File: src/rtl/mips_pkg.sv
// Shared definitions for the MIPS core slice: opcodes, functs, fetch FSM
// state type, default reset PC and the branch-offset helper.
package mips_pkg;

    localparam logic [5:0] OP_R    = 6'h00;
    localparam logic [5:0] OP_J    = 6'h02;
    localparam logic [5:0] OP_JAL  = 6'h03;
    localparam logic [5:0] OP_BEQ  = 6'h04;
    localparam logic [5:0] OP_BNE  = 6'h05;
    localparam logic [5:0] OP_ADDI = 6'h08;
    localparam logic [5:0] OP_LW   = 6'h23;
    localparam logic [5:0] OP_SW   = 6'h2B;
    localparam logic [5:0] FN_JR   = 6'h08;

    localparam logic [31:0] RESET_PC_DEF = 32'h0000_0000;

    typedef enum logic {
        FETCH,
        EXEC
    } fetch_state_t;

    // Sign-extended word offset of a branch immediate.
    function automatic logic [31:0] br_offset(input logic [15:0] imm);
        return {{14{imm[15]}}, imm, 2'b00};
    endfunction

endpackage

File: src/rtl/next_pc_sel.sv
// Next-PC selection: jr > jump > taken branch > sequential.
// Ports: pc_plus4, target (instr[25:0]), control bits, alu_zero, rs_data -> next_pc, misalign.
module next_pc_sel
    import mips_pkg::*;
(
    input  logic [31:0] pc_plus4,
    input  logic [25:0] target,
    input  logic        jump,
    input  logic        branch,
    input  logic        nequal,
    input  logic        jr,
    input  logic        alu_zero,
    input  logic [31:0] rs_data,
    output logic [31:0] next_pc,
    output logic        misalign
);

    logic taken;

    always_comb begin
        taken    = branch & (alu_zero ^ nequal);
        misalign = jr & (|rs_data[1:0]);
        next_pc  = pc_plus4;
        priority case (1'b1)
            jr:      next_pc = {rs_data[31:2], 2'b00};
            jump:    next_pc = {pc_plus4[31:28], target, 2'b00};
            taken:   next_pc = pc_plus4 + br_offset(target[15:0]);
            default: next_pc = pc_plus4;
        endcase
    end

endmodule

File: src/rtl/fetch_unit.sv
// Instruction fetch / next-PC stage: owns the PC, fetches over req/ready,
// holds instr while the core executes, and advances the PC on exec_done.
module fetch_unit
    import mips_pkg::*;
#(
    parameter logic [31:0] RESET_PC = RESET_PC_DEF,
    parameter int          CNT_W    = 32
) (
    input  logic             clk,
    input  logic             rst,
    output logic             imem_req,
    output logic [31:0]      imem_addr,
    input  logic             imem_ready,
    input  logic [31:0]      imem_rdata,
    output logic [31:0]      instr,
    output logic             instr_valid,
    output logic [31:0]      pc,
    output logic [31:0]      pc_plus4,
    input  logic             exec_done,
    input  logic             jump,
    input  logic             branch,
    input  logic             nequal,
    input  logic             jr,
    input  logic             alu_zero,
    input  logic [31:0]      rs_data,
    output logic             align_err,
    output logic [CNT_W-1:0] retired
);

    fetch_state_t state;
    logic [31:0]  next_pc;
    logic         misalign;

    assign pc_plus4  = pc + 32'd4;
    assign imem_addr = pc;

    next_pc_sel u_sel (
        .pc_plus4 (pc_plus4),
        .target   (instr[25:0]),
        .jump     (jump),
        .branch   (branch),
        .nequal   (nequal),
        .jr       (jr),
        .alu_zero (alu_zero),
        .rs_data  (rs_data),
        .next_pc  (next_pc),
        .misalign (misalign)
    );

    // imem_req is registered so it stays low for the whole reset and
    // rises on the first edge after release; ready is only honoured
    // while req is already high.
    always_ff @(posedge clk or posedge rst) begin
        if (rst) begin
            state       <= FETCH;
            pc          <= RESET_PC;
            instr       <= 32'd0;
            instr_valid <= 1'b0;
            imem_req    <= 1'b0;
            align_err   <= 1'b0;
            retired     <= '0;
        end else begin
            unique case (state)
                FETCH: begin
                    if (imem_req && imem_ready) begin
                        instr       <= imem_rdata;
                        instr_valid <= 1'b1;
                        imem_req    <= 1'b0;
                        state       <= EXEC;
                    end else begin
                        imem_req <= 1'b1;
                    end
                end
                EXEC: begin
                    if (exec_done) begin
                        pc          <= next_pc;
                        retired     <= retired + CNT_W'(1);
                        instr_valid <= 1'b0;
                        imem_req    <= 1'b1;
                        state       <= FETCH;
                        if (misalign)
                            align_err <= 1'b1;
                    end
                end
                default: state <= FETCH;
            endcase
        end
    end

endmodule
File: config.mk
export PLATFORM = ihp-sg13g2
export DESIGN_NAME = fetch_unit
export DESIGN_NICKNAME = d
export VERILOG_FILES = /design/src/rtl/mips_pkg.sv /design/src/rtl/next_pc_sel.sv /design/src/rtl/fetch_unit.sv
export SDC_FILE = /design/constraint.sdc
export NUM_CORES = 1
export LEC_CHECK = 0
export BUFFER_PORTS_ARGS = -buffer_cell sg13g2_buf_2
export CAP_MARGIN = 5
export CORE_MARGIN = 20
export CORE_UTILIZATION = 35
export DETAILED_ROUTE_END_ITERATION = 6
export PLACE_DENSITY = 0.66
export SETUP_SLACK_MARGIN = 0.1
export SYNTH_ARGS = -nofsm -noshare
export SYNTH_HDL_FRONTEND = slang
export SYNTH_HIERARCHICAL = 1
export SYNTH_SLANG_ARGS = --single-unit
File: constraint.sdc
create_clock -name clk -period 3.2 [get_ports clk]
set_input_delay 0.16 -clock clk [delete_from_list [all_inputs] [get_ports clk]]
set_output_delay 0.16 -clock clk [all_outputs]
set_load 0.01 [all_outputs]
==> results.ini, run 1 <==
[setup_path]
regToRegEndpoint = imem_addr[25]
end_kind = flop
path_max_fanout = 8
critical_path_class = reg2reg
reg2reg_slack_ps = 310
cp.arrival_ps = 3070
cp-start-kind = flop
rr_worst_depth = 19
rr_startpoint = imem_addr[5]
crit_required_ps = 3380
startpoint = imem_addr[5]
endpoint = imem_addr[25]

[grt]
antenna_found_initial = 0
grt_pass1_vias = 6969
grt_pass1_wl_mm = 52.2
grt_max_degree = 17
grt_remaining_overflow = 0
grt_usage_pct = 8.56

[timing]
tns_ps = 0
tightest_slew_ps = 412
drv_fanout = 1
fmax_ghz = 0.346
slew_headroom_pct = 83.6
setup_violations = 0
finalCriticalPeriod_ps = 2890
clock_skew_ps = 7.50
period_share_pct = 90.4
rsz0062_at_grt = no
finalMaxSlewViolations = 0
finalHoldViolations = 0

[logic_synthesis]
syn-num-nets = 921
yosysWarnings = 4
synthCells = 848
yosys_register_bits = 100
yosysSeqAreaShare_pct = 38.0
avgSynthCellArea_um2 = 15.2
netlist-cell-type-count = 35
syn-cell-area_um2 = 12900

[final_layout]
seqCellArea_um2 = 4900
multi_input_area_um2 = 7040
utilization_pct = 43.5
num-nets-final = 1170
drive_gt1_share_pct = 23.8
n_antenna_cell = 0
areaGrowthSynthToFinish_pct = 22.1
fillCellCount = 2221
final_cells = 1107

[route]
drtIter0Drc = 307
vias = 6836
dr.pass1.iters = 5
via_per_inst = 6.18
drc = 0
routed_wl_mm = 35.7
postRouteAntennaNets = 0
wire_per_inst_um = 32.2

[place]
port_buffers = 235
dp_hpwl_mm = 29.5
dp_cells = 1068
gp_congestion = 0.587

[clock_tree]
clock_latency_ps = 300
clk_pin_slew_ps = 30
cts_made_buffers = 17
cts_sinks = 100
cts_root_buf = buf_8
htree_num_levels = 4
cts_tree = done
cts_buffer_depth = 2

[outcome]
violations = fanout limit
status = complete, but fails checks

[pwr]
ir_worst_vdd_v = 0.00942
p_per_area_nw_per_um2 = 452
p_leak_nw = 1370

[die]
start_util_pct = 35.7
tapCellCount = 0
die_y_um = 232
die_x_um = 232
dieArea_um2 = 53800
core_area_um2 = 36200
pin_count = 236
rows = 50

[flow_run]
max-cap-violations = 0

[hold_path]
min_path_type = in2reg

==> routing by layer <==
| layer | track usage [%] | wire, um |
|---|---|---|
| Metal2 | 20.1 | 17800 |
| Metal3 | 14.6 | 16900 |
| Metal4 | 0.0565 | 972 |
| Metal5 | 0 | 0 |
==> flip-flops by register name, indices dropped and copies added, names as in the netlist <==
signal / count
align_err: 1
instr_valid: 1
imem_addr: 32
instr: 32
imem_req: 1
state: 1
retired: 32
==> synth_stat cells <==
cell type / n / area share [%]
a22oi_1: 27 / 2.3
xor2_1: 22 / 2.5
and4_1: 2 / 0.22
nand2b_1: 10 / 0.70
nor4_1: 15 / 1.3
nand3b_1: 9 / 0.89
nor3_1: 25 / 1.8
buf_4: 5 / 0.56
nor3_2: 2 / 0.25
inv_1: 40 / 1.7
buf_8: 1 / 0.18
nor4_2: 1 / 0.17
a21o_1: 15 / 1.5
or2_2: 1 / 0.084
o21ai_1: 53 / 3.7
and3_1: 13 / 1.3
xnor2_1: 50 / 5.6
buf_1: 71 / 4.0
buf_2: 17 / 1.2
dfrbpq_1: 100 / 38
nand2_1: 61 / 3.4
nand3_1: 52 / 3.7
mux2_2: 1 / 0.15
and2_1: 20 / 1.4
nor2b_1: 3 / 0.21
and4_2: 1 / 0.13
or4_2: 2 / 0.25
nand4_1: 25 / 2.1
or3_1: 7 / 0.69
a221oi_1: 10 / 1.1
or2_1: 8 / 0.56
mux2_1: 91 / 13
a21oi_1: 32 / 2.2
nor2_1: 50 / 2.8
or4_1: 6 / 0.67
==> logic make-up after synthesis <==
logic type	synth area share, %
simple gates	22.5
xor+xnor	8.10
mux	12.9
flops	38.0
buf+inv	7.62
compound gates	10.8
==> where the power goes <==
part	total (W)	internal (W)	switching, W
clock network	0.00116	0.000760	0.000403
logic	0.00327	0.00152	0.00175
registers	0.00269	0.00228	0.000413
==> layout make-up <==
| class | count | area share, % |
|---|---|---|
| sequential | 100 | 31.1 |
| clock inverter | 12 | 0.414 |
| inverter | 40 | 1.38 |
| clock buffer | 17 | 4.75 |
| multi-input combinational | 614 | 44.7 |
| timing repair buffer | 324 | 17.7 |
==> critical path: stages (launching register included) <==
cell	delay [ps]
dfrbpq_1	240
nand4_1	150
buf_2	130
buf_1	120
nor3_2	170
nand2_1	100
xnor2_1	150
buf_1	190
xnor2_1	100
nor4_1	250
nand3_1	140
a22oi_1	110
nand3b_1	150
a21o_1	160
o21ai_1	80
buf_2	110
mux2_1	140
or4_1	160
nand3_1	40
mux2_1	90
==> how the worst min path moves through the flow <==
stage               slack, ps           start  cells after the start           to
finish                     50   imem_rdata[6]                      2     instr[6]
global route               20  imem_rdata[20]                      2    instr[20]
CTS                        20  imem_rdata[22]                      2    instr[22]
detailed placement        270     retired[31]                      1  retired[31]
global placement          270     retired[31]                      1  retired[31]
floorplan                 230       exec_done                      1        state
==> through the flow <==
step                setup WS, ps  hold WS [ps]  total power [W]  instance area, um^2
floorplan                    487           234          0.00482                12900
finish                       308          50.1          0.00712                15800
CTS                          232          17.9          0.00712                15700
detailed placement           244           274          0.00593                14800
global placement             305           270          0.00587                14800
global route                62.8          16.8          0.00756                15800
==> cells in the final DEF (no fill, tap or decap) <==
master	synthesis	routed
a21o_1	15	15
a21oi_1	32	32
a221oi_1	10	10
a22oi_1	27	27
and2_1	20	20
and3_1	13	13
and4_1	2	2
and4_2	1	1
buf_1	71	86
buf_16	0	16
buf_2	17	237
buf_8	1	1
dfrbpq_1	100	100
dlygate4sd3_1	0	1
inv_1	40	52
mux2_1	91	91
mux2_2	1	1
nand2_1	61	61
nand2b_1	10	10
nand3_1	52	52
nand3b_1	9	9
nand4_1	25	25
nor2_1	50	49
nor2_2	0	1
nor2b_1	3	3
nor3_1	25	24
nor3_2	2	3
nor4_1	15	15
nor4_2	1	1
o21ai_1	53	53
or2_1	8	8
or2_2	1	1
or3_1	7	7
or4_1	6	6
or4_2	2	2
xnor2_1	50	50
xor2_1	22	22
==> repair_timing <==
action,CTS,global route
setup endpoints to repair,0,15
hold buffers,1,0
resized for setup,0,2
setup buffers,0,9
endpoints found under the hold margin,1,0
Note: power is estimated with default switching activity, not from simulation.
==> run 2, diff against run 1 <==
--- a/config.mk
+++ b/config.mk
@@ -5,9 +5,8 @@
 export SDC_FILE = /design/constraint.sdc
 export NUM_CORES = 1
 export LEC_CHECK = 0
-export BUFFER_PORTS_ARGS = -buffer_cell sg13g2_buf_2
+export BUFFER_PORTS_ARGS = -buffer_cell sg13g2_buf_4
 export CAP_MARGIN = 5
-export CORE_MARGIN = 20
 export CORE_UTILIZATION = 35
 export DETAILED_ROUTE_END_ITERATION = 6
 export PLACE_DENSITY = 0.66
==> results.ini, run 2 (synthesized netlist as in run 1, its figures left out) <==
[timing]
tns_ps = 0
finalMaxSlewViolations = 0
clock_skew_ps = 5.62
finalCriticalPeriod_ps = 2890
fmax_ghz = 0.346
setup_ws_ps = 310
period_share_pct = 90.3
slew_headroom_pct = 85.7
rsz0062_at_grt = no
setup_violations = 0
drv_fanout = 1
finalHoldViolations = 0
tightest_slew_ps = 357

[final_layout]
fillCellCount = 2162
num-nets-final = 1173
areaGrowthSynthToFinish_pct = 32.1
drive_gt1_share_pct = 23.7
fin_area_um2 = 17100
n_antenna_cell = 0
layout_commonest_cell = buf_4
final_cells = 1110
final_cell_mix = 235 x buf_4, 100 x dfrbpq_1, 91 x mux2_1

[route]
drtIter0Drc = 280
vias = 6840
wl_metal2_mm = 17.4
wire_per_inst_um = 31.5
wl_metal4_um = 753
routed_wl_mm = 34.9
metal3_wirelength_mm = 16.8
drc = 0
postRouteAntennaNets = 0
dr.pass1.iters = 5
via_per_inst = 6.16

[clock_tree]
htree_num_levels = 4
cts_made_buffers = 17
clock_latency_ps = 300
cts_root_buf = buf_8
clk_pin_slew_ps = 30
cts_sinks = 100
cts_tree = done
cts_buffer_depth = 2

[pwr]
p_leak_nw = 1320
pwr-share-comb_pct = 48.4
p_per_area_nw_per_um2 = 438
p_sw_share_pct = 34.3
pwr-share-seq_pct = 36.0
pwr-share-clk_pct = 15.7
ir_worst_vdd_v = 0.00612
p_total_w = 0.00748
internal-power_w = 0.00491
p_sw_w = 0.00257

[outcome]
status = complete, but fails checks
violations = fanout limit

[die]
pin_count = 236
tapCellCount = 0
die_x_um = 227
die_y_um = 227
start_util_pct = 35.7
core_area_um2 = 36200
dieArea_um2 = 51600
rows = 50

[place]
dp_hpwl_mm = 28.8
place_area_um2 = 16200
dp_cells = 1074
post-place-ws_ps = 161
port_buffers = 235
gp_congestion = 0.590

[setup_path]
end_kind = flop
crit_required_ps = 3380
path_max_fanout = 8
startpoint = imem_addr[4]
critical_path_class = reg2reg
rr_startpoint = imem_addr[4]
cp-start-kind = flop
cp.arrival_ps = 3070

[flow_run]
max-cap-violations = 0

[grt]
grt_remaining_overflow = 0
grt_max_degree = 17
grt_pass1_vias = 7051
grt_usage_pct = 8.87
antenna_found_initial = 0
grt_pass1_wl_mm = 51.9

[hold_path]
min_path_type = in2reg
hp-start = imem_rdata[30]

-- run 2: metal layers --
layer / GRT usage (%) / part of all wire (%) / up-vias
Metal1: - / - / 3535
Metal2: 20.5 / 50 / 3144
Metal3: 15.4 / 48 / 161
Metal4: 0 / 2.2 / 0
Metal5: 0 / 0 / -
-- run 2: through the flow --
step	hold slack, ps	util [%]
floorplan	234	-
global placement	272	44.7
detailed placement	272	44.7
CTS	16.2	47.0
global route	15.5	47.1
finish	51.0	47.1
-- run 2: critical path: stages, from the launching register on --
cell and delay, ps:
dfrbpq_1 250, nand4_1 140, buf_1 180, nor3_2 180, nand3_1 130, xnor2_1 250
a21o_1 170, a221oi_1 190, o21ai_1 90, a21o_1 130, a221oi_1 160, o21ai_1 120
buf_2 140, buf_1 100, nor4_1 140, a21oi_1 80, or4_1 170, nand3_1 60
mux2_1 100
-- run 2: power by group through the flow --
stage                     combinational [W]  sequential (W)  clock, W
after global placement              0.00354         0.00271         0
after global routing                0.00394         0.00276   0.00123
final                               0.00362         0.00269   0.00117
after detailed placement            0.00360         0.00271         0
after floorplan                     0.00217         0.00265         0
after CTS                           0.00361         0.00270   0.00119
-- run 2: final timing paths --
kind | end | slack (ps) | cells after the start
setup / recovery | imem_addr[26] | 310 | 18
hold / removal | instr[30] | 50 | 2
setup reg to reg | imem_addr[26] | 310 | 18
hold reg to reg | retired[31] | 280 | 1
max in group asynchronous | imem_addr[15] | 2160 | 5
min in group asynchronous | instr[28] | 240 | 2
-- run 2: timing repair --
action / in CTS / in global routing
setup buffers: 0 / 6
hold buffers: 1 / 0
endpoints found under the hold margin: 1 / 0
resized for setup: 0 / 1
setup endpoints to repair: 0 / 16
-- run 2: layout make-up --
class	count	area (um^2)	area share, %
Multi-Input combinational cell	614	7030	41.2
Timing Repair Buffer	327	4090	24.0
Sequential cell	100	4900	28.7
Clock inverter	12	65.3	0.383
Clock buffer	17	749	4.39
Inverter	40	218	1.28
==> run 3, diff against run 2 <==
--- a/config.mk
+++ b/config.mk
@@ -7,6 +7,7 @@
 export LEC_CHECK = 0
 export BUFFER_PORTS_ARGS = -buffer_cell sg13g2_buf_4
 export CAP_MARGIN = 5
+export CORE_ASPECT_RATIO = 2
 export CORE_UTILIZATION = 35
 export DETAILED_ROUTE_END_ITERATION = 6
 export PLACE_DENSITY = 0.66
==> results.ini, run 3 (synthesized netlist as in run 1, its figures left out) <==
[route]
routed_wl_mm = 36.4
dr.pass1.iters = 4
wire_per_inst_um = 32.5
drc = 0
vias = 6998
postRouteAntennaNets = 0
via_per_inst = 6.26
drtIter0Drc = 493

[die]
start_util_pct = 35.5
rows = 71
pin_count = 236
core_area_um2 = 36300
die_y_um = 307
die_x_um = 171
tapCellCount = 0
dieArea_um2 = 52400

[hold_path]
hp-start = imem_rdata[18]
min_to = instr[18]
min_path_type = in2reg
holdPathStages = 2

[outcome]
status = complete, but fails checks
violations = fanout limit

[final_layout]
layout_commonest_cell = buf_4
drive_gt1_share_pct = 23.7
areaGrowthSynthToFinish_pct = 33.2
final_cells = 1118
num-nets-final = 1181
seqCellArea_um2 = 4900
fillCellCount = 2157
n_antenna_cell = 0
final_cell_mix = 235 x buf_4, 100 x dfrbpq_1, 91 x mux2_1
multi_input_area_um2 = 7050

[grt]
grt_usage_pct = 9.30
grt_pass1_vias = 6905
grt_max_degree = 17
grt_remaining_overflow = 0
grt_pass1_wl_mm = 53.3
antenna_found_initial = 0

[timing]
tightest_slew_ps = 427
finalHoldViolations = 0
finalMaxSlewViolations = 0
clock_skew_ps = 16.2
period_share_pct = 90.4
drv_fanout = 1
tns_ps = 0
hold_ws_ps = 48.4
finalCriticalPeriod_ps = 2890
rsz0062_at_grt = no
fmax_ghz = 0.346
setup_violations = 0
slew_headroom_pct = 83.0

[pwr]
p_sw_share_pct = 34.6
internal-power_w = 0.00493
pwr-share-comb_pct = 48.7
ir_worst_vdd_v = 0.00751
pwr-share-seq_pct = 35.8
p_per_area_nw_per_um2 = 438
pwr-share-clk_pct = 15.5
p_sw_w = 0.00261
p_leak_nw = 1320
p_total_w = 0.00753

[clock_tree]
clock_latency_ps = 310
cts_sinks = 100
cts_root_buf = buf_8
htree_num_levels = 4
cts_buffer_depth = 2
cts_made_buffers = 17
clk_pin_slew_ps = 30
cts_tree = done

[flow_run]
max-cap-violations = 0

[setup_path]
cp-start-kind = flop
path_max_fanout = 7
crit_required_ps = 3390
rr_worst_depth = 16
regToRegEndpoint = imem_addr[25]
reg2reg_slack_ps = 310
cp.arrival_ps = 3080
end_kind = flop
critical_path_class = reg2reg
rr_startpoint = imem_addr[4]

[place]
gp_congestion = 0.579
dp_cells = 1074
dp_hpwl_mm = 30.4
port_buffers = 235

## run 3: cell count changes in the layout (fill, tap and decap cells not counted)
cell / previous run / this run
dlygate4sd3_1: 1 / 8
buf_2: 2 / 3
nor4_1: 15 / 14
nor4_2: 1 / 2
## run 3: worst max-delay path by stage
stage | from | to | depth (start not counted)
6_report | imem_addr[4] | imem_addr[25] | 16
5_1_grt | imem_addr[4] | imem_addr[16] | 18
4_1_cts | imem_addr[4] | imem_addr[25] | 16
2_1_floorplan | imem_addr[2] | imem_addr[28] | 18
3_3_place_gp | imem_addr[4] | imem_addr[25] | 16
3_5_place_dp | imem_addr[4] | imem_addr[31] | 16
## run 3: power groups by stage
stage	clock (W)	combinational [W]	sequential, W
floorplan	0	0.00217	0.00265
global placement	0	0.00361	0.00272
detailed placement	0	0.00364	0.00272
CTS	0.00119	0.00366	0.00271
global route	0.00124	0.00401	0.00277
finish	0.00116	0.00367	0.00270
## run 3: what timing repair did
item / CTS / global route
hold buffers: 2 / 6
setup buffers: 0 / 7
hold endpoints to repair: 2 / 6
endpoints found under the setup margin: 0 / 11
resized for setup: 0 / 2
## run 3: critical path, cell delays in order (launching register included)
cell and delay, ps:
dfrbpq_1 250, nand4_1 130, buf_1 170, nor3_2 190
nand2_1 100, xnor2_1 200, buf_1 190, and3_1 120
a221oi_1 140, nor2_1 110, or4_1 230, and4_2 130
o21ai_1 300, mux2_1 250, or4_1 160, nand3_1 40
mux2_1 90
## run 3: per-stage QoR
stage	setup slack, ps	cell area, um^2	utilization [%]
2_1_floorplan	487	12900	-
4_1_cts	300	17000	46.9
3_3_place_gp	357	16200	44.5
3_5_place_dp	268	16200	44.5
6_report	308	17200	47.3
5_1_grt	97.2	17200	47.3
## run 3: cell type report
type | count | area share (%)
repair buffers | 335 | 24.5
multi-input cells | 614 | 41.0
clock buffers | 17 | 4.36
inverters | 40 | 1.27
clock inverters | 12 | 0.380
flip-flops and latches | 100 | 28.5
## run 3: metal layers
layer / routed length (um) / up-vias / track usage, %
Metal4: 1790 / 5 / 0.305
Metal1: - / 3554 / -
Metal5: 24 / - / 0
Metal2: 19600 / 3222 / 24.6
Metal3: 15000 / 217 / 13.4
